## src/rtl/out_mapper_if.sv

```systemverilog
//============================================================================
// Module      : out_mapper_if
// Description : Packet-in / AER-event-out handshake bundle for out_mapper.
//               The slave modport is the mapper's view; master is the
//               surrounding environment (SpiNNaker receiver + AER device).
// Revision    : 1.0 - initial release
//============================================================================
`default_nettype none

interface out_mapper_if #(
    parameter int AER_WIDTH = 32
) ();

    // SpiNNaker packet side
    logic [71:0]          opkt_data;
    logic                 opkt_vld;
    logic                 opkt_rdy;

    // AER event side
    logic [AER_WIDTH-1:0] oaer_data;
    logic                 oaer_vld;
    logic                 oaer_rdy;

    modport master (
        output opkt_data,
        output opkt_vld,
        input  opkt_rdy,
        input  oaer_data,
        input  oaer_vld,
        output oaer_rdy
    );

    modport slave (
        input  opkt_data,
        input  opkt_vld,
        output opkt_rdy,
        output oaer_data,
        output oaer_vld,
        input  oaer_rdy
    );

endinterface

`default_nettype wire

```

## src/rtl/out_mapper.sv

```systemverilog
//============================================================================
// Module      : out_mapper
// Description : Return-path mapper. Accepts 72-bit SpiNNaker packets,
//               checks odd parity and multicast type, buffers routing keys
//               in a small FIFO and presents them as AER events. When the
//               AER device stops responding the mapper enters dump mode and
//               discards incoming packets so the SpiNNaker link never stalls.
//               Optional feature macro: OUT_MAPPER_ERR_CNT_EN adds the
//               parity_err_cnt / drop_cnt saturating counter ports.
// Revision    : 1.0 - initial release
//============================================================================
`default_nettype none

module out_mapper #(
    parameter int AER_WIDTH   = 32,   // 1..32
    parameter int FIFO_DEPTH  = 4,    // 2..16
    parameter int DUMP_CYCLES = 128   // 1..255
) (
    input  wire logic        clk,
    input  wire logic        rst,
    out_mapper_if.slave      bus,
    output logic             dump_mode
`ifdef OUT_MAPPER_ERR_CNT_EN
    ,
    output logic [15:0]      parity_err_cnt,
    output logic [15:0]      drop_cnt
`endif
);

    //------------------------------------------------------------------------
    // Constants
    //------------------------------------------------------------------------
    localparam int              c_PTR_W     = (FIFO_DEPTH > 1) ? $clog2(FIFO_DEPTH) : 1;
    localparam int              c_CNT_W     = $clog2(FIFO_DEPTH + 1);
    localparam logic [c_PTR_W-1:0] c_LAST_PTR  = c_PTR_W'(FIFO_DEPTH - 1);
    localparam logic [c_CNT_W-1:0] c_FULL_CNT  = c_CNT_W'(FIFO_DEPTH);
    localparam logic [7:0]      c_DUMP_LOAD = 8'(DUMP_CYCLES);
    localparam logic [1:0]      c_TYPE_MC   = 2'b00;

    //------------------------------------------------------------------------
    // State
    //------------------------------------------------------------------------
    logic [AER_WIDTH-1:0] r_mem [FIFO_DEPTH];
    logic [c_PTR_W-1:0]   r_wr_ptr;
    logic [c_PTR_W-1:0]   r_rd_ptr;
    logic [c_CNT_W-1:0]   r_count;
    logic [7:0]           r_dump_cnt;
    logic                 r_dump_mode;

    //------------------------------------------------------------------------
    // Packet decode
    //------------------------------------------------------------------------
    logic                 w_payload_flag;
    logic [1:0]           w_type;
    logic [31:0]          w_key;
    logic                 w_parity_ok;
    logic                 w_is_mc;
    logic                 w_fifo_full;
    logic                 w_fifo_empty;
    logic                 w_pkt_accept;
    logic                 w_push;
    logic                 w_pop;

    assign w_payload_flag = bus.opkt_data[1];
    assign w_type         = bus.opkt_data[7:6];
    assign w_key          = bus.opkt_data[39:8];

    // Odd parity: the parity bit makes the XOR over the covered span equal 1.
    // The payload word only participates when the payload flag is set.
    assign w_parity_ok    = w_payload_flag ? (^bus.opkt_data[71:0])
                                           : (^bus.opkt_data[39:0]);
    assign w_is_mc        = (w_type == c_TYPE_MC);

    assign w_fifo_full    = (r_count == c_FULL_CNT);
    assign w_fifo_empty   = (r_count == '0);

    // Ready depends on registered state only; a pop pending while full does
    // not open the door in the same cycle.
    assign bus.opkt_rdy   = ~w_fifo_full | r_dump_mode;

    assign w_pkt_accept   = bus.opkt_vld & bus.opkt_rdy;
    assign w_push         = w_pkt_accept & w_parity_ok & w_is_mc & ~r_dump_mode;
    assign w_pop          = ~w_fifo_empty & bus.oaer_rdy;

    // Output is the FIFO head, forced to zero while empty so no stale key is
    // ever visible on the AER bus.
    assign bus.oaer_vld   = ~w_fifo_empty;
    assign bus.oaer_data  = w_fifo_empty ? '0 : r_mem[r_rd_ptr];

    assign dump_mode      = r_dump_mode;

    //------------------------------------------------------------------------
    // Circular pointer advance with wrap at FIFO_DEPTH-1 (depth need not be
    // a power of two).
    //------------------------------------------------------------------------
    function automatic logic [c_PTR_W-1:0] next_ptr(input logic [c_PTR_W-1:0] ptr);
        return (ptr == c_LAST_PTR) ? '0 : ptr + 1'b1;
    endfunction

    // Key storage: written on push only; contents are don't-care when empty.
    always_ff @(posedge clk) begin
        if (w_push) begin
            r_mem[r_wr_ptr] <= w_key[AER_WIDTH-1:0];
        end
    end

    // FIFO pointers and occupancy; a simultaneous push and pop leaves the
    // occupancy unchanged.
    always_ff @(posedge clk or posedge rst) begin
        if (rst) begin
            r_wr_ptr <= '0;
            r_rd_ptr <= '0;
            r_count  <= '0;
        end else begin
            if (w_push) begin
                r_wr_ptr <= next_ptr(r_wr_ptr);
            end
            if (w_pop) begin
                r_rd_ptr <= next_ptr(r_rd_ptr);
            end
            case ({w_push, w_pop})
                2'b10:   r_count <= r_count + 1'b1;
                2'b01:   r_count <= r_count - 1'b1;
                default: r_count <= r_count;
            endcase
        end
    end

    // Dead-device watchdog: counts consecutive oaer_rdy-low cycles down to
    // zero, then flags dump mode. Any ready cycle reloads and clears it.
    always_ff @(posedge clk or posedge rst) begin
        if (rst) begin
            r_dump_cnt  <= c_DUMP_LOAD;
            r_dump_mode <= 1'b0;
        end else if (bus.oaer_rdy) begin
            r_dump_cnt  <= c_DUMP_LOAD;
            r_dump_mode <= 1'b0;
        end else if (r_dump_cnt != 8'd0) begin
            r_dump_cnt  <= r_dump_cnt - 8'd1;
            r_dump_mode <= 1'b0;
        end else begin
            r_dump_cnt  <= r_dump_cnt;
            r_dump_mode <= 1'b1;
        end
    end

`ifdef OUT_MAPPER_ERR_CNT_EN
    //------------------------------------------------------------------------
    // Error statistics. A parity failure is attributed to parity only, even
    // when the packet would also have been dropped for type or dump mode.
    //------------------------------------------------------------------------
    logic        w_parity_evt;
    logic        w_drop_evt;
    logic [15:0] r_parity_err_cnt;
    logic [15:0] r_drop_cnt;

    assign w_parity_evt = w_pkt_accept & ~w_parity_ok;
    assign w_drop_evt   = w_pkt_accept & w_parity_ok & (~w_is_mc | r_dump_mode);

    // Saturating event counters.
    always_ff @(posedge clk or posedge rst) begin
        if (rst) begin
            r_parity_err_cnt <= '0;
            r_drop_cnt       <= '0;
        end else begin
            if (w_parity_evt && (r_parity_err_cnt != 16'hFFFF)) begin
                r_parity_err_cnt <= r_parity_err_cnt + 16'd1;
            end
            if (w_drop_evt && (r_drop_cnt != 16'hFFFF)) begin
                r_drop_cnt <= r_drop_cnt + 16'd1;
            end
        end
    end

    assign parity_err_cnt = r_parity_err_cnt;
    assign drop_cnt       = r_drop_cnt;
`else
    // Without the statistics feature the discard behaviour is identical;
    // only the counters and their ports are absent.
`endif

endmodule

`default_nettype wire

```

## src/flat_wrapper.sv

```systemverilog
// flat-port wrapper written by rule: the top's interface ports become plain ports
module out_mapper_flat 
#(
    parameter int AER_WIDTH   = 32,           
    parameter int FIFO_DEPTH  = 4,            
    parameter int DUMP_CYCLES = 128            
)
  (clk, rst, dump_mode, bus_opkt_data, bus_opkt_vld, bus_opkt_rdy, bus_oaer_data, bus_oaer_vld, bus_oaer_rdy);
  out_mapper_if #(.AER_WIDTH(AER_WIDTH)) bus_i ();
  input  wire logic clk;
  input  wire logic rst;
  output logic dump_mode;
  input wire logic [$bits(bus_i.opkt_data)-1:0] bus_opkt_data;
  input wire logic [$bits(bus_i.opkt_vld)-1:0] bus_opkt_vld;
  output wire logic [$bits(bus_i.opkt_rdy)-1:0] bus_opkt_rdy;
  output wire logic [$bits(bus_i.oaer_data)-1:0] bus_oaer_data;
  output wire logic [$bits(bus_i.oaer_vld)-1:0] bus_oaer_vld;
  input wire logic [$bits(bus_i.oaer_rdy)-1:0] bus_oaer_rdy;
  assign bus_i.opkt_data = bus_opkt_data;
  assign bus_i.opkt_vld = bus_opkt_vld;
  assign bus_opkt_rdy = bus_i.opkt_rdy;
  assign bus_oaer_data = bus_i.oaer_data;
  assign bus_oaer_vld = bus_i.oaer_vld;
  assign bus_i.oaer_rdy = bus_oaer_rdy;
  out_mapper #(.AER_WIDTH(AER_WIDTH), .FIFO_DEPTH(FIFO_DEPTH), .DUMP_CYCLES(DUMP_CYCLES)) u_core (.clk(clk), .rst(rst), .bus(bus_i), .dump_mode(dump_mode));
endmodule
```

## config.mk

```make
export PLATFORM = ihp-sg13g2
export DESIGN_NAME = out_mapper_flat
export DESIGN_NICKNAME = d
export VERILOG_FILES = /design/src/rtl/out_mapper_if.sv /design/src/rtl/out_mapper.sv /design/src/flat_wrapper.sv
export SDC_FILE = /design/constraint.sdc
export NUM_CORES = 1
export LEC_CHECK = 0
export BUFFER_PORTS_ARGS = -buffer_cell sg13g2_buf_2
export CAP_MARGIN = 25
export CORE_MARGIN = 22
export CORE_UTILIZATION = 35
export CTS_CLUSTER_SIZE = 5
export DETAILED_ROUTE_END_ITERATION = 10
export RECOVER_POWER = 50
export SYNTH_ARGS = -nofsm -noshare
export SYNTH_HDL_FRONTEND = slang
export SYNTH_SLANG_ARGS = --single-unit
```

## constraint.sdc

```tcl
create_clock -name clk -period 1.42 [get_ports clk]
set_input_delay 0.071 -clock clk [delete_from_list [all_inputs] [get_ports clk]]
set_output_delay 0.071 -clock clk [all_outputs]
set_load 0.03 [all_outputs]
```

==> metrics, run 1 <==
critical path class=input pin to flip-flop; global-route usage over all layers=0.0596; global-route wire length before repair=37.0 mm; Core Area=36500 um^2; crit-path cells=buf_16, xnor2_1, buf_2, xnor2_1, xnor2_1, xnor2_1, buf_2, xnor2_1, mux2_2, buf_1, nand2_2, buf_4, mux2_1; Final WS setup=0.0120 ns; overall routed net length=24.8 mm; DR vias/cell=5.08; setup TNS=0 ns; Root Buffer=buf_8; n_taps=0; max frequency=0.710 GHz; Initial Util=0.359; Yosys Warn Count=1; Slew @ Worst Pin=0.225 ns; post-synth top area share=0.539; Site Rows=50; Max Cap Viol=0; Synth Flop Type=dfrbpq_1; VDD IR max=9.08 mV; cell family with most CP delay=XOR/XNOR gates; grt ovf=0; Filler Cells Inserted=1993; GPL Wtd Cong=0.561; antenna violation net count after detailed routing=0; register area share after synthesis=0.539; vias in the first global route=5189; total power=19.5 mW; clock skew=0.0131 ns; die width=237 um; status=finished with violations; Num CTS Buffers=49; H-tree levels=5; Setup-failing EPs final=0; stages on the worst setup path=13; CTS max path bufs=3; Syn Area/Cell=26.2 um^2; WP data required=1.67 ns; final net count=962; fin crit period=1.41 ns; Die Y-Extent=237 um; Synth area leader=dfrbpq_1; Iter 0 DRT Violations=161; CP max FO=6; slowest CP cell=mux2_2; hold_ws=0.0180 ns; RSZ-0062 raised after global routing=true; most frequent CP cell=xnor2_1; cells on worst reg2reg path=8; WL per Instance=27.6 um; P per Cell Area=1080 nW/um^2; most frequent cells in the layout=dfrbpq_1, mux2_1, tiehi, buf_2, xnor2_1; total number of vias=4572; DRT Pass-1 Iters=4; leakage power=1300 nW; Post-Synthesis Cells=500; fin. max-slew vios=0; Mapped Area=13100 um^2; critical path arrival=1.66 ns; initial antenna violation count=0; pre-CTS setup slack=-0.423 ns; Residual DRC=0; Final period util=0.992; layout cell share with drive strength beyond 1=0.246; Core Util, Final=0.495; clk slew on worst S/H paths=0.03 ns; crit start category=input pin; failing checks=fanout limit; Synth-to-Final Area Change=38.0%; max-fanout violation count=1; ANT cells=0; slew margin rel.=0.910; clk sinks=144; largest net degree at the start of global routing=17; Crit path buffers/inverters=5; post-synthesis register bit count=144; Hold Crit Class=input pin to flip-flop; Hold Path Stages=3; Port Buf Inserts=110; hpwl dp=18.6 mm; final hold violation count=0; Synth area leaders=dfrbpq_1, mux2_1, mux4_1; Worst-Skew Late Latency=0.38 ns; post-synth cell types=27; Setup crit end kind=flip-flop; Die Area=56300 um^2; # IOs=111; commonest non-fill, non-tap cell in the layout=dfrbpq_1; CTS tree=built; max incr delay on CP=0.22 ns
## worst paths after layout
kind | startpoint | endpoint | slack, ns
max | bus_opkt_data[0] | u_core.r_mem[0][0] | 0.01
min | bus_opkt_data[37] | u_core.r_mem[3][29] | 0.02
max reg2reg | u_core.dump_mode | u_core.r_mem[3][23] | 0.04
min reg2reg | u_core.r_dump_cnt[2] | u_core.r_dump_cnt[2] | 0.31
max in group asynchronous | rst | u_core.r_dump_cnt[2] | 0.80
min in group asynchronous | rst | u_core.r_dump_cnt[4] | 0.33
## report_power, final
group	total [mW]	internal (mW)	switching [mW]
sequential	8.62	7.97	0.655
clock	4.85	3.37	1.48
combinational	6.02	3.67	2.35
total	19.5	15.0	4.49
## synth_stat cells (2+ instances only)
cell type / count
a21oi_1: 5
and4_1: 2
buf_1: 13
buf_16: 6
buf_4: 5
buf_8: 4
dfrbpq_1: 144
inv_1: 3
mux2_1: 129
mux4_1: 32
nand2_1: 7
nand3b_1: 3
nor2_1: 19
nor2b_1: 34
nor3_1: 3
nor4_1: 3
xnor2_1: 69
xor2_1: 10
## registers in the layout, summed over array words and instances (netlist names)
| register | count |
|---|---|
| u_core.r_rd_ptr | 2 |
| u_core.r_count | 3 |
| u_core.dump_mode | 1 |
| u_core.r_dump_cnt | 8 |
| u_core.r_mem | 128 |
| u_core.r_wr_ptr | 2 |
## repair_timing
item	in CTS	in global routing
setup endpoints to repair	78	148
hold buffers	16	5
pin swaps	3	5
resized for setup	22	31
setup buffers	1	13
endpoints found under the hold margin	39	12
## worst min-delay path, delay by kind of cell
kind	cells	cell delay, ns
muxes	1	0.12
buffers and inverters	2	0.17
## cells by family (layout without fill, tap and decap cells)
| group | after synthesis | count (layout) | share of synthesized area |
|---|---|---|---|
| compound gates | 6 | 6 | 0.00416 |
| simple gates | 76 | 76 | 0.0516 |
| mux | 162 | 162 | 0.274 |
| flops | 144 | 144 | 0.539 |
| other cells | 1 | 128 | 0.000555 |
| buf+inv | 32 | 305 | 0.0427 |
| xor+xnor | 79 | 79 | 0.0877 |
## metrics by stage
step,cells,cell area [um^2]
2_1_floorplan,627,14100
3_3_place_gp,800,15500
3_5_place_dp,800,15500
4_1_cts,882,17600
5_1_grt,900,18000
6_report,900,18000
## area by class of cell
class | instances | area (um^2) | share of cell area
clock inverters | 16 | 87.1 | 0.00483
tie cells | 128 | 929 | 0.0515
clock buffers | 49 | 1500 | 0.0833
multi-input cells | 323 | 5480 | 0.304
inverters | 3 | 16.3 | 0.000905
flip-flops and latches | 144 | 7060 | 0.391
repair buffers | 237 | 2970 | 0.165
## routing by layer
layer,vias up,GRT usage,routed length [um]
Metal1,2573,-,-
Metal3,23,0.101,11500
Metal4,0,0,83
Metal5,-,0,0
Metal2,1976,0.141,13200
Power figures use the tool's default switching activity.
==> run 2: changes to the inputs <==
HOLD_SLACK_MARGIN = 0.1   (was unset)
==> run 2 against run 1 <==
  * The run still ends with fanout limit unresolved
  * Clock skew barely moved
  * Critical path depth shrank 1
  * First-iteration DRC count increased by 7.5%
  * Hold slack better by 0.24 ns
  * Sequential share of layout area is 0.51 points lower
  * Sequential power is essentially flat
  * Die area stayed put
  * Core utilization grew 0.65 points
  * Cell count is 1.4% higher
  * Count of clock-buffer cells in the layout unchanged
  * Worst setup slack improved by 0.011 ns
  * Flip-flop and latch count did not move
  * Largest cell class unchanged
==> metrics, run 2 (synthesis gave the netlist of run 1 again) <==
clock skew=0.0129 ns; hpwl dp=18.6 mm; hold endpoint=u_core.r_dump_cnt[2]; final hold violation count=0; Filler Cells Inserted=1980; crit start category=input pin; hold_ws=0.261 ns; initial antenna violation count=0; Metal2 WL=13.2 mm; CP max FO=6; critical path class=input pin to flip-flop; WP data required=1.67 ns; CTS max path bufs=3; Die Y-Extent=237 um; most frequent cells in the layout=dfrbpq_1, mux2_1, tiehi, buf_2, xnor2_1; Final WS setup=0.0226 ns; # IOs=111; overall routed net length=25.0 mm; reg-to-reg slack, setup=0.05 ns; die width=237 um; clk sinks=144; worst r2r src=u_core.dump_mode; cells on worst reg2reg path=8; Port Buf Inserts=110; Residual DRC=0; n_taps=0; Root Buffer=buf_8; post-route insts no fill=913; ANT cells=0; Setup-failing EPs final=0; max-fanout violation count=1; critical path arrival=1.65 ns; max frequency=0.716 GHz; fin. max-slew vios=0; Setup crit end kind=flip-flop; fin crit period=1.40 ns; Synth-to-Final Area Change=39.8%; GPL Wtd Cong=0.561; Hold Crit Class=input pin to flip-flop; Largest regs=u_core.r_mem x128, u_core.r_dump_cnt x8, u_core.r_count x3; RSZ-0062 raised after global routing=true; commonest non-fill, non-tap cell in the layout=dfrbpq_1; Final period util=0.984; reg2reg end=u_core.r_mem[3][23]; FF+latch area=7060 um^2; DR vias/cell=5.09; clk slew on worst S/H paths=0.03 ns; final net count=975; Initial Util=0.359; leakage power=1290 nW; Max Cap Viol=0; CTS tree=built; Site Rows=50; Hold Path Stages=3; WL per Instance=27.4 um; Worst-Skew Late Latency=0.38 ns; slowest CP cell=mux2_2; max incr delay on CP=0.22 ns; Crit path buffers/inverters=3; Placed Instances=800; multi-input logic area=5490 um^2; Metal3 WL=11.7 mm; total power=19.5 mW; slew margin rel.=0.910; hold_sp=bus_oaer_rdy; Num CTS Buffers=49; DR WL Metal4=128 um; grt ovf=0; most flop-heavy register=u_core.r_mem; status=finished with violations; largest net degree at the start of global routing=17; DRT Pass-1 Iters=4; max reg flops=128; Iter 0 DRT Violations=173; VDD IR max=9.69 mV; pre-CTS setup slack=-0.423 ns; setup TNS=0 ns; antenna violation net count after detailed routing=0; failing checks=fanout limit; H-tree levels=5; Core Area=36500 um^2; crit-path cells=buf_8, xor2_1, xnor2_1, xnor2_1, xnor2_1, xnor2_1, xnor2_1, mux2_2, buf_1, nand2_2, buf_4, mux2_1; global-route wire length before repair=37.6 mm; layout cell share with drive strength beyond 1=0.243; Slew @ Worst Pin=0.226 ns; Die Area=56300 um^2; total number of vias=4651; cell family with most CP delay=XOR/XNOR gates; P per Cell Area=1070 nW/um^2; most frequent CP cell=xnor2_1; vias in the first global route=5266; global-route usage over all layers=0.0606
run 2: how the worst max path moves through the flow:
stage                            start            endpoint  depth (start not counted)
global placement     bus_opkt_data[14]  u_core.r_mem[0][3]                         12
detailed placement   bus_opkt_data[14]  u_core.r_mem[0][5]                         12
CTS                 u_core.r_rd_ptr[0]    bus_oaer_data[5]                          4
floorplan            bus_opkt_data[42]  u_core.r_mem[1][0]                         12
finish               bus_opkt_data[14]  u_core.r_mem[0][0]                         12
global route         bus_opkt_data[15]  u_core.r_mem[2][6]                         14
run 2: tightest hold or removal path: stages:
cell and delay [ns]:
dlygate4sd3_1 0.35, buf_2 0.13, a21oi_1 0.04
run 2: per-stage QoR:
| stage | util | instance area, um^2 |
|---|---|---|
| 2_1_floorplan | - | 14100 |
| 3_3_place_gp | 0.426 | 15500 |
| 3_5_place_dp | 0.426 | 15500 |
| 4_1_cts | 0.489 | 17800 |
| 5_1_grt | 0.501 | 18300 |
| 6_report | 0.501 | 18300 |
run 2: layer usage:
metal / global-route usage / share of wire / vias up
Metal5: 0 / 0 / -
Metal4: 0 / 0.0051 / 0
Metal3: 0.103 / 0.47 / 21
Metal2: 0.144 / 0.53 / 2031
Metal1: - / - / 2599
run 2: power by group:
group / switching (mW) / internal (mW)
Combinational: 2.36 / 3.69
Sequential: 0.652 / 7.97
Clock: 1.48 / 3.37
Total: 4.49 / 15.0
run 2: what timing repair did:
action | 4_1_cts | 5_1_grt
endpoints found under the setup margin | 78 | 148
setup buffers | 1 | 13
endpoints found under the hold margin | 143 | 0
pin swaps | 3 | 2
resized for setup | 22 | 33
hold buffers | 34 | 0
run 2: cell type report:
cell class | instances | area share
Sequential cell | 144 | 0.386
Multi-Input combinational cell | 323 | 0.300
Timing Repair Buffer | 250 | 0.175
Clock buffer | 49 | 0.0823
Tie cell | 128 | 0.0508
Clock inverter | 16 | 0.00476
Inverter | 3 | 0.000893
==> run 3: changes to the inputs <==
ABC_AREA = 1   (was unset)
==> run 3 against run 2 <==
  * The run ends with fanout limit, setup timing unresolved
  * Design area grew 15%
  * Combinational power grew 15%
  * Worst setup slack lost 0.30 ns
  * Maximum frequency shrank 18%
  * Flip-flop and latch count is the same
  * Area after synthesis grew 9.4%
  * Critical path type unchanged
  * Largest cell class unchanged
  * Largest power group unchanged
==> metrics, run 3 <==
status=finished with violations; failing checks=fanout limit, setup timing; leakage power=1370 nW; VDD IR max=29.6 mV; Syn Area/Cell=15.7 um^2; total power=20.2 mW; most frequent CP cell=nand2_2; Port Buf Inserts=110; global-route wire length before repair=46.5 mm; Root Buffer=buf_8; overall routed net length=30.2 mm; top-count cell post-synth=o21ai_1; Slew @ Worst Pin=0.247 ns; Mapped Area=14300 um^2; WP data required=1.65 ns; H-tree levels=5; clk slew on worst S/H paths=0.02 ns; clock skew=0.00573 ns; Metal2 WL=17.1 mm; antenna violation net count after detailed routing=0; Post-Synthesis Cells=912; Largest regs=u_core.r_mem x128, u_core.r_dump_cnt x8, u_core.r_count x3; initial antenna violation count=0; # IOs=111; Residual DRC=0; pre-CTS setup slack=-0.630 ns; Synth-to-Final Area Change=47.6%; Die Y-Extent=246 um; Synth area leaders=dfrbpq_1, o21ai_1, nand2_1; Metal3 WL=12.8 mm; Num CTS Buffers=49; max-fanout violation count=1; max reg flops=128; Setup crit end kind=flip-flop; Site Rows=53; fin crit period=1.70 ns; final hold violation count=0; Synth Flop Type=dfrbpq_1; P per Cell Area=957 nW/um^2; final net count=1447; max frequency=0.588 GHz; vias in the first global route=7339; GPL Wtd Cong=0.540; Final WS setup=-0.282 ns; Iter 0 DRT Violations=241; Initial Util=0.354; post-synth top area share=0.493; Core Area=40400 um^2; largest net degree at the start of global routing=17; crit start category=input pin; max incr delay on CP=0.20 ns; crit-path cells=buf_8, xor2_1, xnor2_1, buf_2, xnor2_1, xnor2_1, xnor2_1, nand2_2, nand2_2, nand2_2, nand3_1, nand2_2, nor2_2, nand2_2, buf_8, buf_8, o21ai_1; grt ovf=0; Synth area leader=dfrbpq_1; hpwl dp=22.8 mm; register area share after synthesis=0.493; DR WL Metal4=341 um; critical path class=input pin to flip-flop; Max Cap Viol=0; Hold Crit Class=input pin to flip-flop; most frequent cells in the layout=o21ai_1, dfrbpq_1, tiehi, buf_2, nand2_1; CTS tree=built; slew margin rel.=0.901; DR vias/cell=5.05; DRT Pass-1 Iters=4; slowest CP cell=xnor2_1; post-synthesis register bit count=144; Die Area=60600 um^2; WL per Instance=21.8 um; Worst-Skew Late Latency=0.37 ns; CTS max path bufs=3; post-synth cell types=23; most flop-heavy register=u_core.r_mem; Post-synth top cells=o21ai_1, nand2_1, dfrbpq_1, inv_1, a21oi_1; CP max FO=8; Final period util=1.20; ANT cells=0; Yosys Warn Count=1; total number of vias=6999; clk sinks=144; layout cell share with drive strength beyond 1=0.251; n_taps=0; global-route usage over all layers=0.0651; Setup-failing EPs final=132; fin. max-slew vios=0; RSZ-0062 raised after global routing=true; critical path arrival=1.93 ns; die width=246 um; commonest non-fill, non-tap cell in the layout=o21ai_1
[run 3: critical path: cells and delay by family]
kind,cells,cell delay (ns)
XOR/XNOR,5,0.81
AND/OR/NAND/NOR,7,0.55
AO/OA/AOI/OAI,1,0.09
buffers and inverters,4,0.41
[run 3: logic make-up after synthesis]
family / synth area share
and+or+nand+nor: 0.185
buffers and inverters: 0.0799
other: 0.000507
xor gates and xnor gates: 0.0934
AOI/OAI and AO/OA: 0.148
DFF: 0.493
[run 3: final timing paths]
path / from / end / slack, ns / cells past startpoint
max in group asynchronous: rst / u_core.r_wr_ptr[0] / 0.71 / 4
min in group asynchronous: rst / u_core.r_dump_cnt[2] / 0.40 / 3
setup / recovery: bus_opkt_data[17] / u_core.r_mem[1][12] / -0.28 / 17
setup reg to reg: u_core.r_dump_cnt[0] / u_core.r_dump_cnt[1] / 0.07 / 10
hold reg to reg: u_core.r_dump_cnt[2] / u_core.r_dump_cnt[2] / 0.26 / 1
hold / removal: bus_opkt_vld / u_core.r_count[2] / 0.13 / 7
[run 3: repair_timing]
| item | in CTS | in global routing |
|---|---|---|
| endpoints found under the setup margin | 164 | 163 |
| pin swaps | 9 | 18 |
| endpoints found under the hold margin | 143 | 4 |
| hold buffers | 33 | 1 |
| gates resized for setup | 78 | 88 |
| setup buffers | 14 | 17 |
[run 3: through the flow]
stage / utilization / hold slack, ns / instances / area (um^2) / TNS, ns
2_1_floorplan: - / 0.164 / 1039 / 15500 / -16.17
3_3_place_gp: 0.429 / 0.251 / 1259 / 17300 / -72.68
3_5_place_dp: 0.429 / 0.256 / 1259 / 17300 / -78.55
4_1_cts: 0.502 / -0.0445 / 1370 / 20300 / -20.01
5_1_grt: 0.523 / 0.167 / 1385 / 21100 / -52.73
6_report: 0.523 / 0.135 / 1385 / 21100 / -31.09
[run 3: final cells by class]
cell class | count | area [um^2]
Clock buffer | 49 | 1500
Inverter | 78 | 443
Clock inverter | 16 | 87.1
Sequential cell | 144 | 7060
Multi-Input combinational cell | 637 | 6290
Timing Repair Buffer | 333 | 4800
Fill cell | 2310 | 19300
Tie cell | 128 | 929
[run 3: report_power, final]
part	internal (mW)	switching [mW]	total (mW)
clock	3.37	1.47	4.84
sequential	7.88	0.524	8.41
combinational	3.05	3.91	6.96
[run 3: layer usage]
| layer | up-vias | share of wire | GRT usage |
|---|---|---|---|
| Metal4 | 0 | 0.011 | 0.000500 |
| Metal3 | 80 | 0.42 | 0.104 |
| Metal1 | 3869 | - | - |
| Metal2 | 3050 | 0.57 | 0.163 |
| Metal5 | - | 0 | 0 |
